[config.mk]
export PLATFORM = ihp-sg13g2
export DESIGN_NAME = mac_column_sequencer_flat
export DESIGN_NICKNAME = d
export VERILOG_FILES = /design/src/rtl/mac_column_sequencer_if.sv /design/src/rtl/mac_column_sequencer.sv /design/src/flat_wrapper.sv
export SDC_FILE = /design/constraint.sdc
export NUM_CORES = 1
export LEC_CHECK = 0
export ABC_AREA = 1
export BUFFER_PORTS_ARGS = -buffer_cell sg13g2_buf_4
export CAP_MARGIN = 5
export CORE_MARGIN = 20
export CORE_UTILIZATION = 43
export DETAILED_ROUTE_END_ITERATION = 6
export PLACE_DENSITY = 0.81
export SYNTH_ARGS = -nofsm -noshare
export SYNTH_HDL_FRONTEND = slang
export SYNTH_SLANG_ARGS = --single-unit
[constraint.sdc]
create_clock -name clk -period 1.2 [get_ports clk]
set_clock_uncertainty 0.2 [all_clocks]
set_input_delay 0.12 -clock clk [delete_from_list [all_inputs] [get_ports clk]]
set_output_delay 0.12 -clock clk [all_outputs]
set_load 0.02 [all_outputs]
[src/rtl/mac_column_sequencer_if.sv]
// +----------------------------------------------------------------------------+
// | mac_column_sequencer_if                                                    |
// | Column-descriptor stream, MAC control bus and result port of the sequencer.|
// | Revision: 1.0                                                              |
// +----------------------------------------------------------------------------+
`default_nettype none

interface mac_column_sequencer_if #(
    parameter int DATA_WIDTH    = 8,
    parameter int CTRL_WIDTH    = 44,
    parameter int COL_IDX_WIDTH = 3
);
    logic                       col_valid;
    logic                       col_ready;
    logic [CTRL_WIDTH-1:0]      col_desc;

    logic                       mac_en;
    logic                       mac_load_accum;
    logic [CTRL_WIDTH-1:0]      mac_ctrl;
    logic [COL_IDX_WIDTH-1:0]   mac_column_idx;
    logic                       mac_is_msb;
    logic                       mac_is_pooling;
    logic [2*DATA_WIDTH-1:0]    mac_result;

    logic                       res_valid;
    logic                       res_ready;
    logic [2*DATA_WIDTH-1:0]    res_data;

    // Sequencer side
    modport slave (
        input  col_valid, col_desc, mac_result, res_ready,
        output col_ready, mac_en, mac_load_accum, mac_ctrl, mac_column_idx,
               mac_is_msb, mac_is_pooling, res_valid, res_data
    );

    // Descriptor source / MAC / result consumer side
    modport master (
        output col_valid, col_desc, mac_result, res_ready,
        input  col_ready, mac_en, mac_load_accum, mac_ctrl, mac_column_idx,
               mac_is_msb, mac_is_pooling, res_valid, res_data
    );
endinterface

`default_nettype wire

[src/rtl/mac_column_sequencer.sv]
// +----------------------------------------------------------------------------+
// | mac_column_sequencer                                                       |
// | Streams per-column descriptors into the bit-column MAC and captures result.|
// | Revision: 1.0                                                              |
// +----------------------------------------------------------------------------+
`default_nettype none

module mac_column_sequencer #(
    parameter int DATA_WIDTH    = 8,
    parameter int MAX_COLS      = 8,
    parameter int COL_IDX_WIDTH = 3,
    parameter int CTRL_WIDTH    = 44
) (
    input  wire logic                clk,
    input  wire logic                reset,
    input  wire logic                start,
    input  wire logic [3:0]          num_cols,
    input  wire logic                is_pooling_in,
    output logic                     busy,
    mac_column_sequencer_if.slave    bus
);
    localparam logic [2:0] S_IDLE    = 3'd0;
    localparam logic [2:0] S_RUN     = 3'd1;
    localparam logic [2:0] S_DRAIN   = 3'd2;
    localparam logic [2:0] S_CAPTURE = 3'd3;
    localparam logic [2:0] S_DONE    = 3'd4;

    logic [2:0]                 r_state;
    logic [COL_IDX_WIDTH-1:0]   r_col_cnt;
    logic [COL_IDX_WIDTH-1:0]   r_msb_idx;
    logic [1:0]                 r_en_cnt;
    logic                       r_pool;
    logic [2*DATA_WIDTH-1:0]    r_res_data;

    logic                       w_xfer;
    logic                       w_mac_en;
    logic [COL_IDX_WIDTH-1:0]   w_eff_last;

    // Out-of-range column counts fall back to a full tile
    assign w_eff_last = (num_cols == 4'd0 || num_cols > 4'(MAX_COLS))
                      ? COL_IDX_WIDTH'(MAX_COLS - 1)
                      : COL_IDX_WIDTH'(num_cols - 4'd1);

    assign w_xfer   = (r_state == S_RUN) && bus.col_valid;
    assign w_mac_en = w_xfer || (r_state == S_DRAIN);

    assign bus.col_ready      = (r_state == S_RUN);
    assign bus.mac_en         = w_mac_en;
    assign bus.mac_ctrl       = w_xfer ? bus.col_desc : '0;
    assign bus.mac_column_idx = w_xfer ? r_col_cnt : '0;
    assign bus.mac_is_msb     = w_xfer && (r_col_cnt == r_msb_idx);
    // The first enable adds a stale psum; the second one reloads the accumulator
    assign bus.mac_load_accum = w_mac_en && (r_en_cnt == 2'd1);
    assign bus.mac_is_pooling = (r_state != S_IDLE) && r_pool;
    assign bus.res_valid      = (r_state == S_DONE);
    assign bus.res_data       = r_res_data;
    assign busy               = (r_state != S_IDLE);

    always_ff @(posedge clk) begin
        if (reset) begin
            r_state    <= S_IDLE;
            r_col_cnt  <= '0;
            r_msb_idx  <= '0;
            r_en_cnt   <= 2'd0;
            r_pool     <= 1'b0;
            r_res_data <= '0;
        end else begin
            if (w_mac_en && r_en_cnt != 2'd2) begin
                r_en_cnt <= r_en_cnt + 2'd1;
            end
            case (r_state)
                S_IDLE: begin
                    if (start) begin
                        r_msb_idx <= w_eff_last;
                        r_col_cnt <= w_eff_last;
                        r_en_cnt  <= 2'd0;
                        r_pool    <= is_pooling_in;
                        r_state   <= S_RUN;
                    end
                end
                S_RUN: begin
                    if (w_xfer) begin
                        r_col_cnt <= r_col_cnt - 1'b1;
                        if (r_col_cnt == '0) begin
                            r_state <= S_DRAIN;
                        end
                    end
                end
                S_DRAIN: begin
                    r_state <= S_CAPTURE;
                end
                S_CAPTURE: begin
                    r_res_data <= bus.mac_result;
                    r_state    <= S_DONE;
                end
                S_DONE: begin
                    if (bus.res_ready) begin
                        r_state <= S_IDLE;
                    end
                end
                default: begin
                    r_state <= S_IDLE;
                end
            endcase
        end
    end
endmodule

`default_nettype wire

[src/flat_wrapper.sv]
// flat-port wrapper written by rule: the top's interface ports become plain ports
module mac_column_sequencer_flat 
#(
    parameter int DATA_WIDTH    = 8,
    parameter int MAX_COLS      = 8,
    parameter int COL_IDX_WIDTH = 3,
    parameter int CTRL_WIDTH    = 44
)
  (clk, reset, start, num_cols, is_pooling_in, busy, bus_col_valid, bus_col_desc, bus_mac_result, bus_res_ready, bus_col_ready, bus_mac_en, bus_mac_load_accum, bus_mac_ctrl, bus_mac_column_idx, bus_mac_is_msb, bus_mac_is_pooling, bus_res_valid, bus_res_data);
  mac_column_sequencer_if #(.DATA_WIDTH(DATA_WIDTH), .CTRL_WIDTH(CTRL_WIDTH), .COL_IDX_WIDTH(COL_IDX_WIDTH)) bus_i ();
  input  wire logic clk;
  input  wire logic reset;
  input  wire logic start;
  input  wire logic [3:0] num_cols;
  input  wire logic is_pooling_in;
  output logic busy;
  input wire logic [$bits(bus_i.col_valid)-1:0] bus_col_valid;
  input wire logic [$bits(bus_i.col_desc)-1:0] bus_col_desc;
  input wire logic [$bits(bus_i.mac_result)-1:0] bus_mac_result;
  input wire logic [$bits(bus_i.res_ready)-1:0] bus_res_ready;
  output wire logic [$bits(bus_i.col_ready)-1:0] bus_col_ready;
  output wire logic [$bits(bus_i.mac_en)-1:0] bus_mac_en;
  output wire logic [$bits(bus_i.mac_load_accum)-1:0] bus_mac_load_accum;
  output wire logic [$bits(bus_i.mac_ctrl)-1:0] bus_mac_ctrl;
  output wire logic [$bits(bus_i.mac_column_idx)-1:0] bus_mac_column_idx;
  output wire logic [$bits(bus_i.mac_is_msb)-1:0] bus_mac_is_msb;
  output wire logic [$bits(bus_i.mac_is_pooling)-1:0] bus_mac_is_pooling;
  output wire logic [$bits(bus_i.res_valid)-1:0] bus_res_valid;
  output wire logic [$bits(bus_i.res_data)-1:0] bus_res_data;
  assign bus_i.col_valid = bus_col_valid;
  assign bus_i.col_desc = bus_col_desc;
  assign bus_i.mac_result = bus_mac_result;
  assign bus_i.res_ready = bus_res_ready;
  assign bus_col_ready = bus_i.col_ready;
  assign bus_mac_en = bus_i.mac_en;
  assign bus_mac_load_accum = bus_i.mac_load_accum;
  assign bus_mac_ctrl = bus_i.mac_ctrl;
  assign bus_mac_column_idx = bus_i.mac_column_idx;
  assign bus_mac_is_msb = bus_i.mac_is_msb;
  assign bus_mac_is_pooling = bus_i.mac_is_pooling;
  assign bus_res_valid = bus_i.res_valid;
  assign bus_res_data = bus_i.res_data;
  mac_column_sequencer #(.DATA_WIDTH(DATA_WIDTH), .MAX_COLS(MAX_COLS), .COL_IDX_WIDTH(COL_IDX_WIDTH), .CTRL_WIDTH(CTRL_WIDTH)) u_core (.clk(clk), .reset(reset), .start(start), .num_cols(num_cols), .is_pooling_in(is_pooling_in), .busy(busy), .bus(bus_i));
endmodule
==> results of run 1 <==
[metrics by stage]
stage	setup TNS, ps	utilization	hold slack (ps)
detailed placement	-50.5	0.819	81.1
global placement	0	0.819	76.7
floorplan	-1270	-	-27.3
[cell families after synthesis]
| logic type | Yosys count | synth area share |
|---|---|---|
| other | 1 | 0.00241 |
| xor gates and xnor gates | 5 | 0.0241 |
| AOI/OAI and AO/OA | 48 | 0.144 |
| DFF | 28 | 0.455 |
| and+or+nand+nor | 101 | 0.292 |
| buffers and inverters | 40 | 0.0819 |
[cell usage after synthesis]
library cell,number
o21ai_1,21
nand3b_1,1
buf_4,1
nor2_1,11
xnor2_1,1
nor2_2,1
and2_1,1
nand2_1,22
nand3_1,6
buf_2,2
xor2_1,4
nor3_2,1
tiehi,1
inv_1,30
nand2b_1,4
dfrbpq_1,28
buf_1,7
and3_1,1
nor2b_1,48
a21oi_1,27
nand2_2,3
nor4_1,1
nor3_1,1
==> flow_metrics.env, run 1 <==
export IMPL_clk_root_buffer_cell="buf_4"
export IMPL_placed_cells=402
export IMPL_place_ws_ps=-50.5
export IMPL_netlist_instances=223
export IMPL_initial_utilization=0.455
export IMPL_portBuffers=139
export IMPL_htree_levels=2
export IMPL_cts_repair_resized=87
export IMPL_clock_sinks=28
export IMPL_clockBufferDepth=2
export IMPL_rows=21
export IMPL_synth_cell_types=23
export IMPL_ys_seq_area_frac=0.455
export IMPL_place_hpwl_um=8470
export IMPL_place_congestion=0.609
export IMPL_pin_count=140
export IMPL_synth_top_area_cell="dfrbpq_1"
export IMPL_haltStage="clock tree synthesis"
export IMPL_yosys_area_top_type_share=0.455
export IMPL_syn_avg_cell_area_sq_um=13.5
export IMPL_yosysWarnings=1
export IMPL_synth_seq_cells=28
export IMPL_mappedNetlistArea_sq_um=3010
export IMPL_die_x_um=124
export IMPL_outcome="aborted with a tool error"
export IMPL_numCtsBuffers=5
export IMPL_dieHeight_um=124
export IMPL_yosys_top_cells_area="dfrbpq_1, nor2b_1, a21oi_1"
export IMPL_post_cts_setup_buffers=15
export IMPL_tool_error="[ERROR DPL-0033] detailed placement checks failed during check placement."
export IMPL_hold_buffers=19
export IMPL_dpl_cell_area_sq_um=5430
==> run 2: changes to the inputs <==
- CORE_UTILIZATION: 43 -> 35
- PLACE_DENSITY: 0.81 -> default
- PLACE_DENSITY_LB_ADDON: default -> 0.15
==> run 2 against run 1 <==
Synthesized cell count is the same. Area after synthesis is the same. The flow now finishes, with violations (negative setup slack).
==> flow_metrics.env, run 2 <==
export IMPL_outcome="finished, violations left"
export IMPL_violations="negative setup slack"
export IMPL_nets=530
export IMPL_synth_top_area_cell="dfrbpq_1"
export IMPL_stdcell_count=461
export IMPL_finalWorstSetupSlack_ps=-284
export IMPL_mappedNetlistArea_sq_um=3010
export IMPL_cts_tree="built"
export IMPL_rows=23
export IMPL_first_global_vias=2290
export IMPL_ys_top_cells_by_count="nor2b_1, inv_1, dfrbpq_1, a21oi_1, nand2_1"
export IMPL_wl_per_cell_um=32.5
export IMPL_final_util=0.894
export IMPL_critPathTopFamily="buffers and inverters"
export IMPL_r2r_start="u_core.r_state[0]"
export IMPL_regToRegSetupSlack_ps=-280
export IMPL_drc=0
export IMPL_yosys_area_top_type_share=0.455
export IMPL_synth_ff_type="dfrbpq_1"
export IMPL_wl_metal3_um=5210
export IMPL_cp_common_cell="buf_2"
export IMPL_path_clk_slew_ps=60
export IMPL_path_cells="buf_1 -> buf_2 -> nor2_2 -> buf_2 -> nand3_1 -> buf_2 -> buf_2 -> buf_1 -> a21oi_1 -> nor2_1"
export IMPL_slew_headroom=0.920
export IMPL_layout_min_cycle_time_ps=1480
export IMPL_hold_viol=0
export IMPL_rsz0062_at_grt="true"
export IMPL_syn_avg_cell_area_sq_um=13.5
export IMPL_yosys_top_cells_area="dfrbpq_1, nor2b_1, a21oi_1"
export IMPL_die_area_sq_um=17600
export IMPL_intPower_mw=3.02
export IMPL_share_comb_of_total_power=0.560
export IMPL_crit_buf_inv=6
export IMPL_routedLengthmetal2_um=8540
export IMPL_most_common_layout_cells="buf_4, buf_8, nor2b_2, tiehi, inv_1"
export IMPL_routed_via_density=5.51
export IMPL_die_x_um=133
export IMPL_worstSkewPairLatency_ps=210
export IMPL_period_share=1.24
export IMPL_clockBufferDepth=2
export IMPL_dieHeight_um=133
export IMPL_numCtsBuffers=5
export IMPL_grt_overflow=0
export IMPL_power_frac_clock=0.089
export IMPL_max_freq_mhz=674
export IMPL_swShare=0.324
export IMPL_worst_pin_slew_ps=200
export IMPL_synth_seq_cells=28
export IMPL_crit_fanout=4
export IMPL_irDropWorstVdd_uv=7110
export IMPL_portBuffers=139
export IMPL_place_hpwl_um=8610
export IMPL_cellPowerDensity_nw_per_um2=625
export IMPL_taps=0
export IMPL_cp_depth=10
export IMPL_worst_setup_path_type="reg2reg"
export IMPL_fillCellCount=217
export IMPL_pin_count=140
export IMPL_cp_arrival_ps=1380
export IMPL_htree_levels=2
export IMPL_netlist_instances=223
export IMPL_route_metal4_wl_um=1240
export IMPL_p_total_mw=4.47
export IMPL_ant_nets=0
export IMPL_layout_cells_most_common="buf_4"
export IMPL_clock_sinks=28
export IMPL_synth_cell_types=23
export IMPL_critPathRequiredTime_ps=1090
export IMPL_slowest_stage="dfrbpq_2"
export IMPL_place_congestion=0.566
export IMPL_yosysWarnings=1
export IMPL_worst_setup_path_end_kind="flop"
export IMPL_hold_class="in2reg"
export IMPL_reg2reg_to="u_core.r_msb_idx[2]"
export IMPL_clk_root_buffer_cell="buf_4"
export IMPL_core_sq_um=8010
export IMPL_grt_usage=0.0917
export IMPL_ys_seq_area_frac=0.455
export IMPL_critPathCapture="u_core.r_msb_idx[2]"
export IMPL_fanout_violations=0
export IMPL_max_stage_delay_ps=200
export IMPL_drv_slew=0
export IMPL_whs_ps=87.9
export IMPL_grt_pass1_wl_um=17500
export IMPL_switching_power_mw=1.45
export IMPL_r2r_cells=10
export IMPL_placed_cells=409
export IMPL_grt_max_degree=9
export IMPL_setup_viol_count_final=82
export IMPL_drt_initial_drc_count=252
export IMPL_cap_viol_max_count=0
export IMPL_startpoint="u_core.r_state[0]"
export IMPL_initial_utilization=0.376
export IMPL_drive_gt1_frac=0.557
export IMPL_antenna_found_initial=0
export IMPL_vias=2541
export IMPL_area_growth_pct=138
export IMPL_routed_wl_um=15000
export IMPL_firstDrtPassIters=4
export IMPL_sequentialPowerShare=0.351
export IMPL_synth_most_common_cell="nor2b_1"
export IMPL_largest_reg_flops=16
export IMPL_cp_start_kind="flop"
export IMPL_antennaDiodeCount=0
export IMPL_power_leakage_nw=164
==> run 2: cell counts after synthesis <==
Identical to the previous run, type by type.
==> run 2: cell type report <==
| cell class | count | area (sq um) | area share |
|---|---|---|---|
| Clock buffer | 8 | 94.3 | 0.0132 |
| Multi-Input combinational cell | 154 | 1660 | 0.232 |
| Timing Repair Buffer | 213 | 3660 | 0.511 |
| Sequential cell | 28 | 1380 | 0.192 |
| Inverter | 30 | 169 | 0.0236 |
| Tie cell | 28 | 203 | 0.0284 |
==> run 2: worst min path at each step <==
stage	start	to	cells past startpoint
global placement	u_core.bus.res_data[11]	u_core.bus.res_data[11]	2
finish	num_cols[0]	u_core.r_msb_idx[0]	4
detailed placement	u_core.bus.res_data[15]	u_core.bus.res_data[15]	2
global route	num_cols[2]	u_core.r_msb_idx[2]	5
floorplan	reset	u_core.r_state[0]	1
CTS	start	u_core.r_msb_idx[1]	5
==> run 2: power groups by stage <==
stage                     combinational, mW  clock, mW  sequential [mW]
after floorplan                       0.729          0             1.58
after global placement                 1.45          0             1.57
after detailed placement               1.48          0             1.57
after CTS                              1.97      0.397             1.54
after global routing                   2.61      0.440             1.57
final                                  2.50      0.400             1.57
==> run 2: timing repair <==
item	CTS	global route
hold endpoints to repair	24	0
endpoints found under the setup margin	50	81
gates resized for setup	82	67
hold buffers	19	0
pin swaps	4	8
setup buffers	12	16
==> run 2: cell families (layout without fill, tap and decap cells) <==
group | Yosys count | after routing | share of synthesized area
DFF | 28 | 28 | 0.455
xor gates and xnor gates | 5 | 5 | 0.0241
other | 1 | 28 | 0.00241
buffers and inverters | 40 | 251 | 0.0819
AOI/OAI and AO/OA | 48 | 48 | 0.144
and+or+nand+nor | 101 | 101 | 0.292
==> run 2: routing by layer <==
layer   part of all wire  GRT usage  vias up
Metal5           0.00053          0        -
Metal4             0.083    0.00348        4
Metal3              0.35      0.116      138
Metal2              0.57      0.268     1224
Metal1                 -          -     1175
==> run 2: metrics by stage <==
| step | setup TNS (ps) | worst slack (ps) | instance area, sq um |
|---|---|---|---|
| finish | -14680 | -284 | 7160 |
| global route | -18900 | -336 | 7160 |
| CTS | -6010 | -143 | 6640 |
| detailed placement | -28.3 | -11.1 | 5530 |
| global placement | 0 | 15.9 | 5530 |
| floorplan | -1270 | -54.2 | 3310 |
==> run 2: worst register-to-register path: cells and delay by family, from the launching register on <==
kind | cells | stage delay (ps)
buf+inv | 6 | 570
simple gates | 3 | 290
flops | 1 | 200
compound gates | 1 | 100
Note: power is estimated with default switching activity, not from simulation.
==> run 3: changes to the inputs <==
- ABC_AREA: 1 -> default
==> run 3 against run 2 <==
The flow still finishes with violations (negative setup slack). Fmax rose by 6.0%. Die area rose by 6.8%. Synthesized cell count fell by 3.1%. Combinational power fell by 76%. Worst hold slack got worse by 51 ps. Power fell by 49%. Clock power fell by 13%. First-iteration DRC count fell by 45%. Wire length fell by 21%. Non-clock buffer count rose by 5. Utilization fell by 16 points. Sequential power fell by 15%. Critical path type is now reg2out.
==> flow_metrics.env, run 3 <==
export IMPL_routed_via_density=4.94
export IMPL_synth_seq_cells=28
export IMPL_synth_most_common_cell="and2_1"
export IMPL_cp_start_kind="flop"
export IMPL_whs_ps=36.5
export IMPL_dpl_cell_area_sq_um=5480
export IMPL_firstDrtPassIters=4
export IMPL_clk_root_buffer_cell="buf_4"
export IMPL_final_area_sq_um=6740
export IMPL_grt_overflow=0
export IMPL_worst_pin_slew_ps=178
export IMPL_portBuffers=139
export IMPL_core_sq_um=9160
export IMPL_setup_viol_count_final=58
export IMPL_pin_count=140
export IMPL_area_growth_pct=104
export IMPL_placed_cells=405
export IMPL_grt_pass1_wl_um=17100
export IMPL_place_hpwl_um=8800
export IMPL_cp_arrival_ps=1080
export IMPL_drive_gt1_frac=0.456
export IMPL_grt_max_degree=9
export IMPL_min_from="bus_col_valid"
export IMPL_irDropWorstVdd_uv=4410
export IMPL_cap_viol_max_count=0
export IMPL_hold_class="in2reg"
export IMPL_numCtsBuffers=5
export IMPL_worst_setup_path_end_kind="output port"
export IMPL_synth_top_area_cell="dfrbpq_1"
export IMPL_antennaDiodeCount=0
export IMPL_die_area_sq_um=18800
export IMPL_drv_slew=0
export IMPL_wl_per_cell_um=26.3
export IMPL_netlist_instances=216
export IMPL_synth_cell_types=31
export IMPL_tns_ps=-8050
export IMPL_htree_levels=2
export IMPL_dieHeight_um=137
export IMPL_yosys_area_top_type_share=0.414
export IMPL_cts_tree="built"
export IMPL_grt_usage=0.0824
export IMPL_place_congestion=0.618
export IMPL_vias=2234
export IMPL_ys_seq_area_frac=0.414
export IMPL_max_freq_mhz=714
export IMPL_power_leakage_nw=236
export IMPL_ant_nets=0
export IMPL_routed_wl_um=11900
export IMPL_finalWorstSetupSlack_ps=-200
export IMPL_layout_min_cycle_time_ps=1400
export IMPL_crit_fanout=5
export IMPL_most_common_layout_cells="buf_4, buf_8, and2_1, nand2_1, buf_1"
export IMPL_yosys_top_cells_area="dfrbpq_1, and2_1, nand2_1"
export IMPL_syn_avg_cell_area_sq_um=15.3
export IMPL_period_share=1.17
export IMPL_die_x_um=137
export IMPL_rows=25
export IMPL_startpoint="u_core.r_state[1]"
export IMPL_hold_viol=0
export IMPL_cellPowerDensity_nw_per_um2=341
export IMPL_route_metal4_wl_um=571
export IMPL_nets=524
export IMPL_ys_top_cells_by_count="and2_1, nand2_1, dfrbpq_1, a21oi_1"
export IMPL_initial_utilization=0.361
export IMPL_worst_setup_path_type="reg2out"
export IMPL_place_ws_ps=-75.7
export IMPL_stdcell_count=452
export IMPL_violations="negative setup slack"
export IMPL_final_util=0.736
export IMPL_yosysWarnings=1
export IMPL_routedLengthmetal2_um=6750
export IMPL_first_global_vias=2295
export IMPL_drt_initial_drc_count=139
export IMPL_rsz0062_at_grt="true"
export IMPL_critPathRequiredTime_ps=880
export IMPL_clockBufferDepth=2
export IMPL_outcome="finished, violations left"
export IMPL_layout_cells_most_common="buf_4"
export IMPL_clock_sinks=28
export IMPL_path_clk_slew_ps=50
export IMPL_mappedNetlistArea_sq_um=3310
export IMPL_wl_metal3_um=4550
export IMPL_antenna_found_initial=0
export IMPL_slew_headroom=0.929
export IMPL_synth_ff_type="dfrbpq_1"
export IMPL_worstSkewPairLatency_ps=200
export IMPL_fanout_violations=0
export IMPL_p_total_mw=2.30
export IMPL_r2r_start="u_core.r_state[1]"
export IMPL_taps=0
export IMPL_largest_reg_flops=16
export IMPL_drc=0
## run 3: per-layer routing
| layer | track usage | part of all wire | vias to the layer above |
|---|---|---|---|
| Metal2 | 0.228 | 0.57 | 1029 |
| Metal5 | 0 | 0 | - |
| Metal3 | 0.111 | 0.38 | 40 |
| Metal4 | 0.00616 | 0.048 | 0 |
| Metal1 | - | - | 1165 |
## run 3: cells by family after synthesis
kind of cell / after synthesis / share of synthesized area
simple gates: 123 / 0.326
compound gates: 35 / 0.102
flops: 28 / 0.414
buf+inv: 22 / 0.122
xor+xnor: 4 / 0.0175
mux: 3 / 0.0164
other cells: 1 / 0.00219
## run 3: final timing paths
path | end | slack [ps] | depth (start not counted)
hold reg to reg | u_core.bus.res_data[2] | 100 | 2
setup reg to reg | u_core.r_en_cnt[1] | -80 | 9
setup / recovery | bus_mac_ctrl[11] | -200 | 6
hold / removal | u_core.r_state[1] | 40 | 4
## run 3: what timing repair did
action,CTS,global route
gates resized for setup,67,38
pin swaps,36,17
hold buffers,21,0
setup buffers,12,13
hold endpoints to repair,24,0
setup endpoints to repair,52,79
## run 3: where the power goes
group	switching, mW	total (mW)	internal [mW]
combinational	0.235	0.612	0.377
sequential	0.0251	1.34	1.31
clock	0.195	0.349	0.154
## run 3: critical path: stages (launching register included)
cell	delay, ps
dfrbpq_2	190
or2_1	120
nor3_2	120
buf_2	140
buf_2	100
and2_1	100
buf_4	100
## run 3: layout make-up
cell class,count,area [sq um]
Multi-Input combinational cell,165,1630
Inverter,8,56.2
Clock buffer,5,72.6
Timing Repair Buffer,218,3400
Tie cell,28,203
Fill cell,412,2420
Sequential cell,28,1380
==> run 4: changes to the inputs <==
- BUFFER_PORTS_ARGS: -buffer_cell sg13g2_buf_4 -> default
- DONT_BUFFER_PORTS: default -> 1
==> run 4 against run 3 <==
The flow still finishes with violations (negative setup slack). Critical path depth increased by 2. Power fell by 6.2%. Highest routed layer unchanged. Utilization decreased by 18 points. Via count down 24%. Worst hold slack worse by 34 ps. Largest cell class is now multi-input gates. Cell area decreased by 24%. Final cell count fell by 27%. Setup slack worse by 22 ps. Clock power rose by 3%. Global-route usage down 2.2 points.
==> flow_metrics.env, run 4 (synthesis gave the netlist of run 3 again) <==
export IMPL_ant_nets=0
export IMPL_whs_ps=2.94
export IMPL_drv_slew=0
export IMPL_area_growth_pct=55.2
export IMPL_pin_count=140
export IMPL_htree_levels=2
export IMPL_core_sq_um=9160
export IMPL_fanout_violations=0
export IMPL_max_freq_mhz=703
export IMPL_crit_buf_inv=5
export IMPL_hold_class="in2reg"
export IMPL_path_clk_slew_ps=50
export IMPL_cellPowerDensity_nw_per_um2=420
export IMPL_fillCellCount=505
export IMPL_drc=0
export IMPL_wl_per_cell_um=27.7
export IMPL_cp_arrival_ps=1100
export IMPL_dieHeight_um=137
export IMPL_stdcell_count=329
export IMPL_worst_setup_path_end_kind="output port"
export IMPL_firstDrtPassIters=4
export IMPL_routed_via_density=5.16
export IMPL_path_cells="or2_1 -> nor3_2 -> buf_8 -> buf_16 -> buf_16 -> buf_16 -> buf_16 -> and2_2"
export IMPL_power_leakage_nw=301
export IMPL_taps=0
export IMPL_worst_pin_slew_ps=185
export IMPL_critPathTopFamily="simple AND/OR/NAND/NOR gates"
export IMPL_numCtsBuffers=5
export IMPL_period_share=1.19
export IMPL_finalWorstSetupSlack_ps=-223
export IMPL_place_congestion=0.619
export IMPL_vias=1696
export IMPL_grt_pass1_wl_um=12700
export IMPL_largest_reg_flops=16
export IMPL_rsz0062_at_grt="true"
export IMPL_cap_viol_max_count=0
export IMPL_layout_cells_most_common="and2_2"
export IMPL_max_stage_delay_ps=180
export IMPL_layout_min_cycle_time_ps=1420
export IMPL_seq_area_sq_um=1380
export IMPL_cp_common_cell="buf_16"
export IMPL_multi_input_area_sq_um=1870
export IMPL_drive_gt1_frac=0.486
export IMPL_slew_headroom=0.926
export IMPL_drt_initial_drc_count=60
export IMPL_place_hpwl_um=6670
export IMPL_routed_wl_um=9120
export IMPL_placed_cells=261
export IMPL_violations="negative setup slack"
export IMPL_irDropWorstVdd_uv=4840
export IMPL_grt_max_degree=30
export IMPL_antennaDiodeCount=0
export IMPL_dpl_cell_area_sq_um=3540
export IMPL_critPathRequiredTime_ps=880
export IMPL_routedLengthmetal2_um=5240
export IMPL_setup_viol_count_final=77
export IMPL_slowest_stage="dfrbpq_1"
export IMPL_clock_sinks=28
export IMPL_die_area_sq_um=18800
export IMPL_die_x_um=137
export IMPL_outcome="finished, violations left"
export IMPL_route_metal4_wl_um=109
export IMPL_most_common_layout_cells="and2_2, buf_1, tiehi, nand2_2, dfrbpq_1"
export IMPL_first_global_vias=1686
export IMPL_cp_start_kind="flop"
export IMPL_place_ws_ps=-144
export IMPL_portBuffers=0
export IMPL_rows=25
export IMPL_clk_root_buffer_cell="buf_4"
export IMPL_crit_fanout=8
export IMPL_worstSkewPairLatency_ps=190
export IMPL_clockBufferDepth=2
export IMPL_grt_usage=0.0605
export IMPL_initial_utilization=0.361
export IMPL_nets=401
export IMPL_antenna_found_initial=0
export IMPL_final_area_sq_um=5140
export IMPL_worst_setup_path_type="reg2out"
export IMPL_hold_viol=0
export IMPL_wl_metal3_um=3770
export IMPL_cts_tree="built"
export IMPL_grt_overflow=0
run 4: layer usage:
layer   up-vias  share of wire  global-route usage
Metal5        -              0                   0
Metal4        0          0.012                   0
Metal3       21           0.41              0.0865
Metal2      752           0.57               0.166
Metal1      923              -                   -
run 4: stage by stage:
| stage | utilization | setup TNS (ps) | total power, mW |
|---|---|---|---|
| 2_1_floorplan | - | 0 | 1.57 |
| 3_3_place_gp | 0.386 | -1530 | 1.60 |
| 3_5_place_dp | 0.386 | -1880 | 1.60 |
| 4_1_cts | 0.493 | -9150 | 2.11 |
| 5_1_grt | 0.561 | -14020 | 2.24 |
| 6_report | 0.561 | -9170 | 2.16 |
run 4: power by group:
group,total [mW],switching [mW],internal [mW]
Combinational,0.457,0.204,0.252
Sequential,1.34,0.0292,1.31
Clock,0.358,0.203,0.155
Total,2.16,0.437,1.72
run 4: worst reg2reg max path, stage by stage, from the launching register on:
cell and delay [ps]:
dfrbpq_2 190, buf_1 80, buf_8 80, nand2b_2 110, buf_1 70, buf_1 60
buf_1 60, buf_1 60, buf_1 70, buf_1 70, buf_1 60, buf_1 60
a21oi_1 60
run 4: layout make-up:
cell class	instances	share of cell area
multi-input combinational	165	0.363
timing repair buffer	95	0.302
sequential	28	0.268
tie	28	0.0396
clock buffer	5	0.0141
inverter	8	0.0131
run 4: final timing paths:
kind | startpoint | endpoint | slack [ps] | depth (start not counted)
max | u_core.r_state[2] | bus_mac_ctrl[33] | -220 | 8
max reg2reg | u_core.r_state[0] | u_core.r_state[1] | -170 | 12
min reg2reg | u_core.r_msb_idx[0] | u_core.r_msb_idx[0] | 120 | 2
min | num_cols[1] | u_core.r_msb_idx[2] | 3 | 4
run 4: timing repair:
action                     in CTS  in global routing
pin swaps                      47                 27
hold buffers                   24                  0
resized for setup              90                 87
hold endpoints to repair       28                  0
setup buffers                  26                 13
setup endpoints to repair      73                 81
